### config.mk
export PLATFORM = ihp-sg13g2
export DESIGN_NAME = stack_ctrl_flat
export DESIGN_NICKNAME = d
export VERILOG_FILES = /design/src/rtl/stack_ctrl_if.sv /design/src/rtl/stack_ctrl.sv /design/src/flat_wrapper.sv
export SDC_FILE = /design/constraint.sdc
export NUM_CORES = 1
export LEC_CHECK = 0
export CORE_AREA = 35 35 98 101
export DETAILED_ROUTE_END_ITERATION = 7
export DIE_AREA = 0 0 133 136
export DONT_BUFFER_PORTS = 1
export GPL_TIMING_DRIVEN = 0
export HOLD_SLACK_MARGIN = 0.08
export PLACE_DENSITY = 0.31
export SLEW_MARGIN = 40
export SYNTH_ARGS = -nofsm -noshare
export SYNTH_HDL_FRONTEND = slang
export SYNTH_SLANG_ARGS = --single-unit
### constraint.sdc
create_clock -name clk -period 1.95 [get_ports clk]
set_clock_uncertainty 0.1 [all_clocks]
set_input_delay 0.2925 -clock clk [delete_from_list [all_inputs] [get_ports clk]]
set_output_delay 0.2925 -clock clk [all_outputs]
set_load 0.03 [all_outputs]
### src/rtl/stack_ctrl_if.sv
// Control bundle between the stack-machine FSM and its datapath.
`timescale 1ns/1ps
interface stack_ctrl_if;
    logic [2:0] OPC;
    logic       IorD;
    logic       memRead;
    logic       memWrite;
    logic       IRWrite;
    logic       SrcA;
    logic       SrcB;
    logic       LdA;
    logic       LdB;
    logic       PCWrite;
    logic       PCSrc;
    logic       tos;
    logic       Push;
    logic       Pop;
    logic       PCWriteCond;
    logic       MtoS;
    logic [1:0] AluOP;
    logic [3:0] state;

    modport master (
        input  OPC,
        output IorD, memRead, memWrite, IRWrite,
        output SrcA, SrcB, LdA, LdB,
        output PCWrite, PCSrc, tos, Push, Pop,
        output PCWriteCond, MtoS, AluOP, state
    );

    modport slave (
        output OPC,
        input  IorD, memRead, memWrite, IRWrite,
        input  SrcA, SrcB, LdA, LdB,
        input  PCWrite, PCSrc, tos, Push, Pop,
        input  PCWriteCond, MtoS, AluOP, state
    );
endinterface

### src/rtl/stack_ctrl.sv
// Multi-cycle Moore controller for a stack-machine datapath.
`timescale 1ns/1ps
module stack_ctrl (
    input  logic         clk,
    input  logic         rst,
    stack_ctrl_if.master bus
);
    typedef enum logic [3:0] {
        ST_INIT  = 4'd0,
        ST_IF    = 4'd1,
        ST_ID    = 4'd2,
        ST_POPA  = 4'd3,
        ST_POPB  = 4'd4,
        ST_EXE   = 4'd5,
        ST_WB    = 4'd6,
        ST_MEMRD = 4'd7,
        ST_PUSHM = 4'd8,
        ST_MEMWR = 4'd9,
        ST_JMP   = 4'd10,
        ST_TOSZ  = 4'd11,
        ST_JZ    = 4'd12
    } state_e;

    logic [3:0] state_q;
    logic [3:0] state_d;

    always_ff @(posedge clk or negedge rst) begin
        if (!rst) state_q <= ST_INIT;
        else      state_q <= state_d;
    end

    assign bus.state = state_q;

    always_comb begin
        state_d         = ST_INIT;
        bus.IorD        = 1'b0;
        bus.memRead     = 1'b0;
        bus.memWrite    = 1'b0;
        bus.IRWrite     = 1'b0;
        bus.SrcA        = 1'b0;
        bus.SrcB        = 1'b0;
        bus.LdA         = 1'b0;
        bus.LdB         = 1'b0;
        bus.PCWrite     = 1'b0;
        bus.PCSrc       = 1'b0;
        bus.tos         = 1'b0;
        bus.Push        = 1'b0;
        bus.Pop         = 1'b0;
        bus.PCWriteCond = 1'b0;
        bus.MtoS        = 1'b0;
        bus.AluOP       = 2'b00;
        case (state_q)
            ST_INIT: state_d = ST_IF;
            ST_IF: begin
                // PC <- PC + 1 while the instruction is fetched
                bus.memRead = 1'b1;
                bus.IRWrite = 1'b1;
                bus.SrcA    = 1'b1;
                bus.SrcB    = 1'b1;
                bus.PCWrite = 1'b1;
                state_d     = ST_ID;
            end
            ST_ID: begin
                unique case (1'b1)
                    bus.OPC == 3'b100: state_d = ST_MEMRD;
                    bus.OPC == 3'b110: state_d = ST_JMP;
                    bus.OPC == 3'b111: state_d = ST_TOSZ;
                    default:           state_d = ST_POPA;
                endcase
            end
            ST_POPA: begin
                bus.tos = 1'b1;
                bus.LdA = 1'b1;
                bus.Pop = 1'b1;
                unique case (1'b1)
                    bus.OPC == 3'b011: state_d = ST_EXE;
                    bus.OPC == 3'b101: state_d = ST_MEMWR;
                    default:           state_d = ST_POPB;
                endcase
            end
            ST_POPB: begin
                bus.tos = 1'b1;
                bus.LdB = 1'b1;
                bus.Pop = 1'b1;
                state_d = ST_EXE;
            end
            ST_EXE: begin
                bus.AluOP = bus.OPC[1:0];
                state_d   = ST_WB;
            end
            ST_WB: begin
                bus.Push = 1'b1;
                state_d  = ST_IF;
            end
            ST_MEMRD: begin
                bus.IorD    = 1'b1;
                bus.memRead = 1'b1;
                state_d     = ST_PUSHM;
            end
            ST_PUSHM: begin
                bus.Push = 1'b1;
                bus.MtoS = 1'b1;
                state_d  = ST_IF;
            end
            ST_MEMWR: begin
                bus.IorD     = 1'b1;
                bus.memWrite = 1'b1;
                state_d      = ST_IF;
            end
            ST_JMP: begin
                bus.PCWrite = 1'b1;
                bus.PCSrc   = 1'b1;
                state_d     = ST_IF;
            end
            ST_TOSZ: begin
                // Z samples the top of stack without popping it
                bus.tos = 1'b1;
                state_d = ST_JZ;
            end
            ST_JZ: begin
                bus.PCWriteCond = 1'b1;
                bus.PCSrc       = 1'b1;
                state_d         = ST_IF;
            end
            default: state_d = ST_INIT;
        endcase
    end
endmodule

### src/flat_wrapper.sv
// flat-port wrapper written by rule: the top's interface ports become plain ports
module stack_ctrl_flat 
  (clk, rst, bus_OPC, bus_IorD, bus_memRead, bus_memWrite, bus_IRWrite, bus_SrcA, bus_SrcB, bus_LdA, bus_LdB, bus_PCWrite, bus_PCSrc, bus_tos, bus_Push, bus_Pop, bus_PCWriteCond, bus_MtoS, bus_AluOP, bus_state);
  stack_ctrl_if bus_i ();
  input  logic clk;
  input  logic rst;
  input wire logic [$bits(bus_i.OPC)-1:0] bus_OPC;
  output wire logic [$bits(bus_i.IorD)-1:0] bus_IorD;
  output wire logic [$bits(bus_i.memRead)-1:0] bus_memRead;
  output wire logic [$bits(bus_i.memWrite)-1:0] bus_memWrite;
  output wire logic [$bits(bus_i.IRWrite)-1:0] bus_IRWrite;
  output wire logic [$bits(bus_i.SrcA)-1:0] bus_SrcA;
  output wire logic [$bits(bus_i.SrcB)-1:0] bus_SrcB;
  output wire logic [$bits(bus_i.LdA)-1:0] bus_LdA;
  output wire logic [$bits(bus_i.LdB)-1:0] bus_LdB;
  output wire logic [$bits(bus_i.PCWrite)-1:0] bus_PCWrite;
  output wire logic [$bits(bus_i.PCSrc)-1:0] bus_PCSrc;
  output wire logic [$bits(bus_i.tos)-1:0] bus_tos;
  output wire logic [$bits(bus_i.Push)-1:0] bus_Push;
  output wire logic [$bits(bus_i.Pop)-1:0] bus_Pop;
  output wire logic [$bits(bus_i.PCWriteCond)-1:0] bus_PCWriteCond;
  output wire logic [$bits(bus_i.MtoS)-1:0] bus_MtoS;
  output wire logic [$bits(bus_i.AluOP)-1:0] bus_AluOP;
  output wire logic [$bits(bus_i.state)-1:0] bus_state;
  assign bus_i.OPC = bus_OPC;
  assign bus_IorD = bus_i.IorD;
  assign bus_memRead = bus_i.memRead;
  assign bus_memWrite = bus_i.memWrite;
  assign bus_IRWrite = bus_i.IRWrite;
  assign bus_SrcA = bus_i.SrcA;
  assign bus_SrcB = bus_i.SrcB;
  assign bus_LdA = bus_i.LdA;
  assign bus_LdB = bus_i.LdB;
  assign bus_PCWrite = bus_i.PCWrite;
  assign bus_PCSrc = bus_i.PCSrc;
  assign bus_tos = bus_i.tos;
  assign bus_Push = bus_i.Push;
  assign bus_Pop = bus_i.Pop;
  assign bus_PCWriteCond = bus_i.PCWriteCond;
  assign bus_MtoS = bus_i.MtoS;
  assign bus_AluOP = bus_i.AluOP;
  assign bus_state = bus_i.state;
  stack_ctrl u_core (.clk(clk), .rst(rst), .bus(bus_i));
endmodule
# Yosys cells after proc, flatten, opt, wreduce, memory -nomap -nowiden
# Cells that the tools add are included.
[totals] ff_bits=4 input_bits=5 output_inout_bits=21 wordCells=44
[op_classes] n_eq_ne=17 n_mux=17 n_reduce_logical=9
[ops] cell="one-hot mux 4 bit (8 select lines)" n=1
[ops] cell="== test 4 bit (second input constant)" n=5
[ops] cell="== test 4 x 3 -> 1 bit (second input constant)" n=4
[ops] cell="two-way mux 1 bit" n=13
[ops] cell="== test 3 bit (second input constant)" n=4
[ops] cell="one-hot mux 4 bit (3 select lines)" n=1
[ops] cell="OR reduction 2 bit" n=6
[ops] cell="== test 4 x 2 -> 1 bit (second input constant)" n=2
[ops] cell="one-hot mux 4 bit (2 select lines)" n=1
[ops] cell="OR reduction 6 bit" n=1
[ops] cell="== test 4 x 1 -> 1 bit (second input constant)" n=1
[ops] cell="zero test 4 bit" n=1
[ops] cell="== test 3 x 2 -> 1 bit (second input constant)" n=1
[ops] cell="OR reduction 3 bit" n=1
[ops] cell="two-way mux 2 bit" n=1

# Logic depth before layout (Yosys ltp)
# Gate-level depths: netlist of run 1.
[logic_depth] depth_word=3 ltp_mapped=5

# Least setup slack after synthesis of run 1
# OpenSTA, ideal clock, no wires.
[synth_path] path_kind="register to output" start="reg u_core.state_q[1] (netlist: u_core.bus.state[1])" end="out bus_SrcA" arrival_ps=1072 t_required_ps=1558 path_slack_ps=486 path_stages_with_launch=5 path_buffers=1 cell_sequence="dfrbpq_1 > inv_8 > nand2_1 > nor3_1 > buf_1"
[synth_via] elab_chain_cells=2
[synth_lines] item="start: declaration" line="stack_ctrl.sv:24" rtl="logic [3:0] state_q;"
[synth_lines] item="start signal: assignment" line="stack_ctrl.sv:29" rtl="else state_q <= state_d;"
[synth_lines] item="== test 4 x 1 -> 1 bit"
[synth_lines] item="two-way mux 1 bit"
[synth_lines] item="end: declaration" line="flat_wrapper.sv:12" rtl="output wire logic [$bits(bus_i.SrcA)-1:0] bus_SrcA;"
# Every way passes these cells.

# Final worst setup path of run 1
[layout_path] start="reg u_core.state_q[3] (netlist: u_core.bus.state[3])" end="out bus_SrcA"
# The elaborated chain is that of the path after synthesis.

==> impl_metrics.json, run 1 <==
{
  "drive_gt1_share_pct": 11.1,
  "drc": 0,
  "htreeDepth": 1,
  "cp_cell_sequence": "buf_16 > buf_1 > nor3_1 > buf_1",
  "drv_fanout": 0,
  "grt-ovfl-total": 0,
  "crit_slowest_cell": "nor3_1",
  "yosys_register_bits": 4,
  "hold_viol": 0,
  "p_per_area_nw_per_um2": 944,
  "peakVddDrop_mv": 1.38,
  "cp-end-kind": "output pin",
  "postCtsHoldBufs": 0,
  "drv_slew": 0,
  "largest_register_ffs": 4,
  "worstSetupPathType": "flop to output pin",
  "synth_cell_type_count": 20,
  "grt_max_degree": 9,
  "yosysTopAreaCellShare_pct": 24.3,
  "syn_to_final_growth_pct": 6.08,
  "yosysWarnings": 1,
  "clockBufferDepth": 2,
  "cts-resized-gates": 0,
  "root_buffer": "buf_2",
  "fin_crit_sh_pct": 93.1,
  "core_area_um2": 3800,
  "drtAntennaViolNets": 0,
  "clock_sinks": 4,
  "syn-instance-count": 66,
  "period_minus_slack_ps": 1810,
  "wire_per_inst_um": 35.6,
  "die_area_um2": 18100,
  "grt_pass1_vias": 459,
  "dr.first_iter.drc_count": 16,
  "r2r-start": "u_core.bus.state[1]$_DFF_PN0_",
  "die_w_um": 133,
  "synth_area_leaders": "dfrbpq_1, nor2_1, a21oi_1",
  "synth_ff_type": "dfrbpq_1",
  "syn_nets": 71,
  "rows": 16,
  "place_congestion": 0.516,
  "relSlewSlack_pct": 79.1,
  "drt_wl_total_mm": 2.56,
  "fmax_mhz": 551,
  "ff2ff_setup_slack_ps": 670,
  "start_util_pct": 21.2,
  "worstMarginPinSlew_ps": 523,
  "post-dp-hpwl_mm": 2.22,
  "cp_max_fo": 8,
  "first_pass_iters": 2,
  "synth_area_per_cell_um2": 12.2,
  "wl_metal3_mm": 1.19,
  "grt_pass1_wl_mm": 3.56,
  "track_usage_pct": 1.92,
  "n_tap_cell": 0,
  "clk_pin_slew_ps": 30,
  "cts_tree": "done",
  "cts_setup_buffers": 0,
  "synth_top_area_cell": "dfrbpq_1",
  "fin_util_pct": 22.5,
  "viasPerCell": 5.92,
  "ioPinCount": 26,
  "p_leak_nw": 185,
  "rsz0062_at_grt": "false",
  "crit_top_cell": "buf_1",
  "worstSkewPairLatency_ps": 130,
  "cap_violations": 0,
  "wl_metal4_um": 0,
  "crit_required_ps": 1560,
  "setup_viol": 0,
  "critical-path-top-delay-family": "buffers and inverters",
  "cp_num_buf_inv": 3,
  "nets": 79,
  "synthesis.area_um2": 806,
  "rr_endpoint": "u_core.bus.state[0]$_DFF_PN0_",
  "cts_buffers": 3,
  "cp.arrival_ps": 1420,
  "status": "finished clean",
  "synth.yosys.seq_area_share_pct": 24.3,
  "startpoint_type": "flop",
  "fin_cells": 72,
  "dr_total_vias": 426,
  "portBuffers": 0,
  "antenna_found_initial": 0,
  "ff2ff_path_depth": 4,
  "dp.cells": 69,
  "diodes": 0,
  "dieHeight_um": 136,
  "fin_tns_setup_ps": 0,
  "wl_metal2_mm": 1.37,
  "critPathMaxStageDelay_ps": 460,
  "hold_path_class": "input pin to asynchronous set/reset pin"
}
[per-stage QoR]
| stage | hold slack, ps | area [um2] | setup slack, ps | power (mW) |
|---|---|---|---|---|
| 2_1_floorplan | 290 | 806 | 486 | 0.650 |
| 3_3_place_gp | 293 | 806 | 264 | 0.760 |
| 3_5_place_dp | 293 | 827 | 228 | 0.771 |
| 4_1_cts | 153 | 855 | 77.1 | 0.821 |
| 5_1_grt | 144 | 855 | 11.0 | 0.870 |
| 6_report | 153 | 855 | 135 | 0.806 |
[report_power, final]
part	internal (mW)	switching, mW
Sequential	0.167	0.0888
Combinational	0.176	0.326
Clock	0.0299	0.0188
[synth_stat cells, types with 2 or more instances]
master	count
a21oi_1	8
a22oi_1	3
and2_1	6
buf_1	2
dfrbpq_1	4
inv_1	4
nand2_1	3
nand2b_1	3
nor2_1	11
nor2b_1	6
nor3_1	2
o21ai_1	6
[cell type report]
| class | count | area, um2 |
|---|---|---|
| buffer | 5 | 92.5 |
| clock buffer | 3 | 27.2 |
| fill | 290 | 2950 |
| inverter | 5 | 39.9 |
| multi-input combinational | 52 | 477 |
| sequential | 4 | 196 |
| timing repair buffer | 3 | 21.8 |
[routing by layer]
metal | vias up | global-route usage [%]
Metal3 | 2 | 3.07
Metal4 | 0 | 0
Metal2 | 194 | 4.82
Metal1 | 230 | -
Metal5 | - | 0
[cells by family after synthesis]
logic type / after synthesis / share of synthesized area (%)
flip-flops: 4 / 24.3
XOR/XNOR: 1 / 1.80
buffers and inverters: 10 / 16.4
AND/OR/NAND/NOR: 34 / 37.6
AO/OA/AOI/OAI: 17 / 19.8
[placed cells by master, fill, tap and decap left out]
cell      Yosys  routed
a21oi_1       8       8
a22oi_1       3       3
and2_1        6       6
and3_1        1       1
buf_1         2       5
buf_16        1       1
buf_2         1       4
buf_8         1       1
dfrbpq_1      4       4
inv_1         4       4
inv_8         1       1
nand2_1       3       3
nand2b_1      3       3
nand3b_1      1       1
nor2_1       11      11
nor2b_1       6       6
nor3_1        2       2
nor4_2        1       1
o21ai_1       6       6
xnor2_1       1       1
[worst max-delay path by stage]
stage / start / to / slack, ps / cells past startpoint
2_1_floorplan: u_core.bus.state[1]$_DFF_PN0_ / bus_SrcA / 490 / 4
3_3_place_gp: u_core.bus.state[1]$_DFF_PN0_ / bus_SrcB / 260 / 4
3_5_place_dp: u_core.bus.state[3]$_DFF_PN0_ / bus_SrcB / 230 / 4
4_1_cts: u_core.bus.state[3]$_DFF_PN0_ / bus_SrcB / 80 / 4
5_1_grt: u_core.bus.state[3]$_DFF_PN0_ / bus_SrcB / 10 / 4
6_report: u_core.bus.state[3]$_DFF_PN0_ / bus_SrcA / 140 / 4
Note: power is estimated with default switching activity, not from simulation.
==> run 2: changes to the inputs <==
- MAX_ROUTING_LAYER: unset -> Metal4
==> run 2 against run 1 <==
Against the previous run: cell count is the same; critical path depth is the same; fmax grew 0.24%; global-route usage grew 0.76 points.
==> impl_metrics.json, run 2 (same netlist as run 1, synthesis figures left out) <==
{
  "worstSkewPairLatency_ps": 130,
  "clock_sinks": 4,
  "drv_slew": 0,
  "grt_pass1_wl_mm": 3.60,
  "p_leak_nw": 185,
  "wire_per_inst_um": 35.6,
  "fin_cells": 72,
  "crit_required_ps": 1560,
  "cp_max_fo": 8,
  "first_pass_iters": 2,
  "fin_util_pct": 22.5,
  "portBuffers": 0,
  "clk_pin_slew_ps": 30,
  "startpoint_type": "flop",
  "largest_register_ffs": 4,
  "track_usage_pct": 2.68,
  "post-dp-hpwl_mm": 2.22,
  "hold_viol": 0,
  "rsz0062_at_grt": "false",
  "drv_fanout": 0,
  "setup_viol": 0,
  "fin_ws_ps": 140,
  "dieHeight_um": 136,
  "postCtsHoldBufs": 0,
  "antenna_found_initial": 0,
  "relSlewSlack_pct": 79.1,
  "cap_violations": 0,
  "worstSetupPathType": "flop to output pin",
  "fmax_mhz": 552,
  "dp.cells": 69,
  "hold_path_class": "input pin to asynchronous set/reset pin",
  "root_buffer": "buf_2",
  "fin_crit_sh_pct": 92.8,
  "cp.arrival_ps": 1420,
  "p_sw_share_pct": 53.7,
  "switching_power_mw": 0.432,
  "wl_metal2_mm": 1.39,
  "grt-ovfl-total": 0,
  "fin_tns_setup_ps": 0,
  "grt_max_degree": 9,
  "start_util_pct": 21.2,
  "peakVddDrop_mv": 1.37,
  "highest_layer": "Metal4",
  "worstMarginPinSlew_ps": 523,
  "htreeDepth": 1,
  "dr_total_vias": 421,
  "grt_pass1_vias": 456,
  "cp-end-kind": "output pin",
  "cts-resized-gates": 0,
  "die_area_um2": 18100,
  "intPower_mw": 0.373,
  "viasPerCell": 5.85,
  "dr.first_iter.drc_count": 16,
  "drc": 0,
  "place_congestion": 0.638,
  "cts_tree": "done",
  "wl_metal4_um": 1,
  "status": "finished clean",
  "drtAntennaViolNets": 0,
  "die_w_um": 133,
  "p_seq_share_pct": 31.6,
  "diodes": 0,
  "final_cell_mix": "nor2_1, a21oi_1, and2_1, o21ai_1, nor2b_1",
  "clockBufferDepth": 2,
  "drive_gt1_share_pct": 11.1,
  "p_per_area_nw_per_um2": 942,
  "rows": 16,
  "n_tap_cell": 0,
  "ioPinCount": 26,
  "layout_commonest_cell": "nor2_1",
  "cts_setup_buffers": 0,
  "syn_to_final_growth_pct": 6.08,
  "wl_metal3_mm": 1.17,
  "nFillCells": 290,
  "holdWs_ps": 153,
  "core_area_um2": 3800,
  "nets": 79,
  "period_minus_slack_ps": 1810,
  "cts_buffers": 3,
  "clockPowerShare_pct": 6.1,
  "share_comb_of_total_power_pct": 62.3,
  "drt_wl_total_mm": 2.56,
  "dp_slack_ps": 228
}
## run 2: worst paths after layout
kind,start,to,slack [ps],cells after the start
worst min register to register,u_core.bus.state[0]$_DFF_PN0_,u_core.bus.state[1]$_DFF_PN0_,480,2
worst max-delay path,u_core.bus.state[2]$_DFF_PN0_,bus_SrcA,140,4
min in group clk,bus_OPC[2],u_core.bus.state[3]$_DFF_PN0_,190,2
worst min-delay path,rst,u_core.bus.state[3]$_DFF_PN0_,150,0
worst max register to register,u_core.bus.state[1]$_DFF_PN0_,u_core.bus.state[0]$_DFF_PN0_,670,4
max in group asynchronous,rst,u_core.bus.state[1]$_DFF_PN0_,1580,0
## run 2: power by group through the flow
stage	combinational, mW	clock, mW	sequential [mW]
2_1_floorplan	0.412	0	0.238
3_3_place_gp	0.502	0	0.258
3_5_place_dp	0.512	0	0.259
4_1_cts	0.513	0.0497	0.258
5_1_grt	0.555	0.0538	0.261
6_report	0.502	0.0489	0.254
## run 2: per-layer routing
layer | track usage (%) | vias to the layer above
Metal1 | - | 230
Metal2 | 4.92 | 189
Metal3 | 3.03 | 2
Metal4 | 0 | 0
Metal5 | - | -
## run 2: cell type report
type	count	area [um2]	share of cell area (%)
multi-input cells	52	477	55.8
flip-flops and latches	4	196	22.9
repair buffers	3	21.8	2.55
inverters	5	39.9	4.67
plain buffers	5	92.5	10.8
clock buffers	3	27.2	3.18
## run 2: per-stage QoR
stage	area (um2)	power, mW
floorplan	806	0.650
global placement	806	0.760
detailed placement	827	0.771
CTS	855	0.821
global route	855	0.870
finish	855	0.805
## run 2: critical path, cell delays in order, from the launching register on
cell and delay (ps):
dfrbpq_1 280, buf_8 130, buf_1 160, nor3_1 460
buf_1 260
==> run 3: changes to the inputs <==
- CORE_AREA: 35 35 98 101 -> 18 18 81 84
- DIE_AREA: 0 0 133 136 -> 0 0 99 102
- SETUP_SLACK_MARGIN: unset -> 0.15
==> run 3 against run 2 <==
Against the previous run: sequential share of layout area is 0.22 points lower; cell count unchanged; core utilization down 0.75 points; critical endpoint is now bus_PCWrite; highest routed layer unchanged.
==> impl_metrics.json, run 3 (same netlist as run 1, synthesis figures left out) <==
{
  "cp_cell_sequence": "buf_2 > buf_1 > nand2_1 > o21ai_1 > nor2b_1",
  "cp-end-kind": "output pin",
  "intPower_mw": 0.379,
  "clock_sinks": 4,
  "drv_fanout": 0,
  "worstSetupPathType": "flop to output pin",
  "antenna_found_initial": 0,
  "rows": 17,
  "clockBufferDepth": 2,
  "rsz0062_at_grt": "false",
  "layout_commonest_cell": "nor2_1",
  "grt-ovfl-total": 0,
  "viasPerCell": 6.18,
  "grt_pass1_vias": 463,
  "fmax_mhz": 614,
  "cts_buffers": 3,
  "drtAntennaViolNets": 0,
  "dieHeight_um": 102,
  "worstMarginPinSlew_ps": 425,
  "start_util_pct": 20.1,
  "die_w_um": 99,
  "ff2ff_path_depth": 4,
  "r2r-start": "u_core.bus.state[1]$_DFF_PN0_",
  "root_buffer": "buf_2",
  "worstSkewPairLatency_ps": 140,
  "drt_wl_total_mm": 2.01,
  "dr.first_iter.drc_count": 14,
  "largest_register_ffs": 4,
  "first_pass_iters": 3,
  "clk_pin_slew_ps": 30,
  "nets": 79,
  "setup_viol": 0,
  "ff2ff_setup_slack_ps": 700,
  "fin_cells": 72,
  "drc": 0,
  "holdWs_ps": 148,
  "drive_gt1_share_pct": 16.7,
  "fin_crit_sh_pct": 83.6,
  "crit_required_ps": 1560,
  "grt_max_degree": 9,
  "dp_slack_ps": 264,
  "cap_violations": 0,
  "htreeDepth": 1,
  "cp.arrival_ps": 1240,
  "period_minus_slack_ps": 1630,
  "clockPowerShare_pct": 6.5,
  "hold_path_class": "input pin to asynchronous set/reset pin",
  "cp_max_fo": 8,
  "portBuffers": 0,
  "track_usage_pct": 4.13,
  "p_sw_share_pct": 52.4,
  "place_congestion": 0.609,
  "crit_slowest_cell": "dfrbpq_1",
  "share_comb_of_total_power_pct": 62.1,
  "p_seq_share_pct": 31.4,
  "relSlewSlack_pct": 83.0,
  "startpoint_type": "flop",
  "diodes": 0,
  "status": "finished clean",
  "hold_viol": 0,
  "postCtsHoldBufs": 0,
  "cts_tree": "done",
  "fin_ws_ps": 320,
  "p_per_area_nw_per_um2": 914,
  "rr_endpoint": "u_core.bus.state[0]$_DFF_PN0_",
  "setup.worst_path.end": "bus_PCWrite",
  "die_area_um2": 10100,
  "syn_to_final_growth_pct": 8.11,
  "final_cell_mix": "nor2_1, a21oi_1, and2_1, o21ai_1",
  "grt_pass1_wl_mm": 3.16,
  "p_leak_nw": 196,
  "ioPinCount": 26,
  "post-dp-hpwl_mm": 1.71,
  "core_area_um2": 4010,
  "fin_tns_setup_ps": 0,
  "dp.cells": 69,
  "n_tap_cell": 0,
  "peakVddDrop_mv": 2.37,
  "dr_total_vias": 445,
  "startpoint": "u_core.bus.state[0]$_DFF_PN0_",
  "wire_per_inst_um": 27.9,
  "critPathMaxStageDelay_ps": 320,
  "drv_slew": 0,
  "cts_setup_buffers": 0,
  "switching_power_mw": 0.417
}
[run 3: cell count changes in the layout (fill, tap and decap cells not counted)]
cell / change
dfrbpq_1: -1
dfrbpq_2: +1
nor2_1: -1
nor2_2: +1
nor2b_1: -1
nor2b_2: +1
nor3_1: -1
nor3_2: +1
[run 3: power groups by stage]
stage	Sequential (mW)	Combinational, mW	Clock, mW
global route	0.259	0.548	0.0576
detailed placement	0.253	0.494	0
global placement	0.254	0.491	0
finish	0.250	0.494	0.0517
floorplan	0.238	0.412	0
CTS	0.252	0.500	0.0525
[run 3: cell type report]
class / instances / area, um2
buffer: 5 / 92.5
clock buffer: 3 / 27.2
fill: 310 / 3140
inverter: 5 / 39.9
multi-input combinational: 52 / 492
sequential: 4 / 198
timing repair buffer: 3 / 21.8
[run 3: how the worst min path moves through the flow]
stage	from	to	slack, ps
2_1_floorplan	rst	u_core.bus.state[0]$_DFF_PN0_	290
3_3_place_gp	rst	u_core.bus.state[0]$_DFF_PN0_	290
3_5_place_dp	rst	u_core.bus.state[0]$_DFF_PN0_	290
4_1_cts	rst	u_core.bus.state[0]$_DFF_PN0_	150
5_1_grt	rst	u_core.bus.state[2]$_DFF_PN0_	140
6_report	rst	u_core.bus.state[0]$_DFF_PN0_	150
[run 3: per-stage QoR]
| stage | total power, mW | util [%] | area, um2 |
|---|---|---|---|
| after floorplan | 0.650 | - | 806 |
| after global placement | 0.746 | 20.1 | 806 |
| after detailed placement | 0.747 | 20.6 | 827 |
| after CTS | 0.805 | 21.5 | 862 |
| after global routing | 0.864 | 21.7 | 871 |
| final | 0.796 | 21.7 | 871 |
[run 3: routing by layer]
metal | vias to the layer above | routed length, um | track usage [%] | part of all wire [%]
Metal1 | 235 | - | - | -
Metal3 | 2 | 925 | 4.50 | 46
Metal5 | - | 0 | - | 0
Metal4 | 0 | 5 | 0 | 0.25
Metal2 | 208 | 1080 | 7.80 | 54
[run 3: timing repair]
item	in CTS	in global routing
endpoints found under the setup margin	2	2
gates cloned	0	0
resized for setup	1	3
[run 3: worst max-delay path: cells and delay by family, from the launching register on]
kind                   cells  cell delay (ps)
AOI/OAI and AO/OA          1               90
buffers and inverters      2              300
DFF                        1              320
and+or+nand+nor            2              390
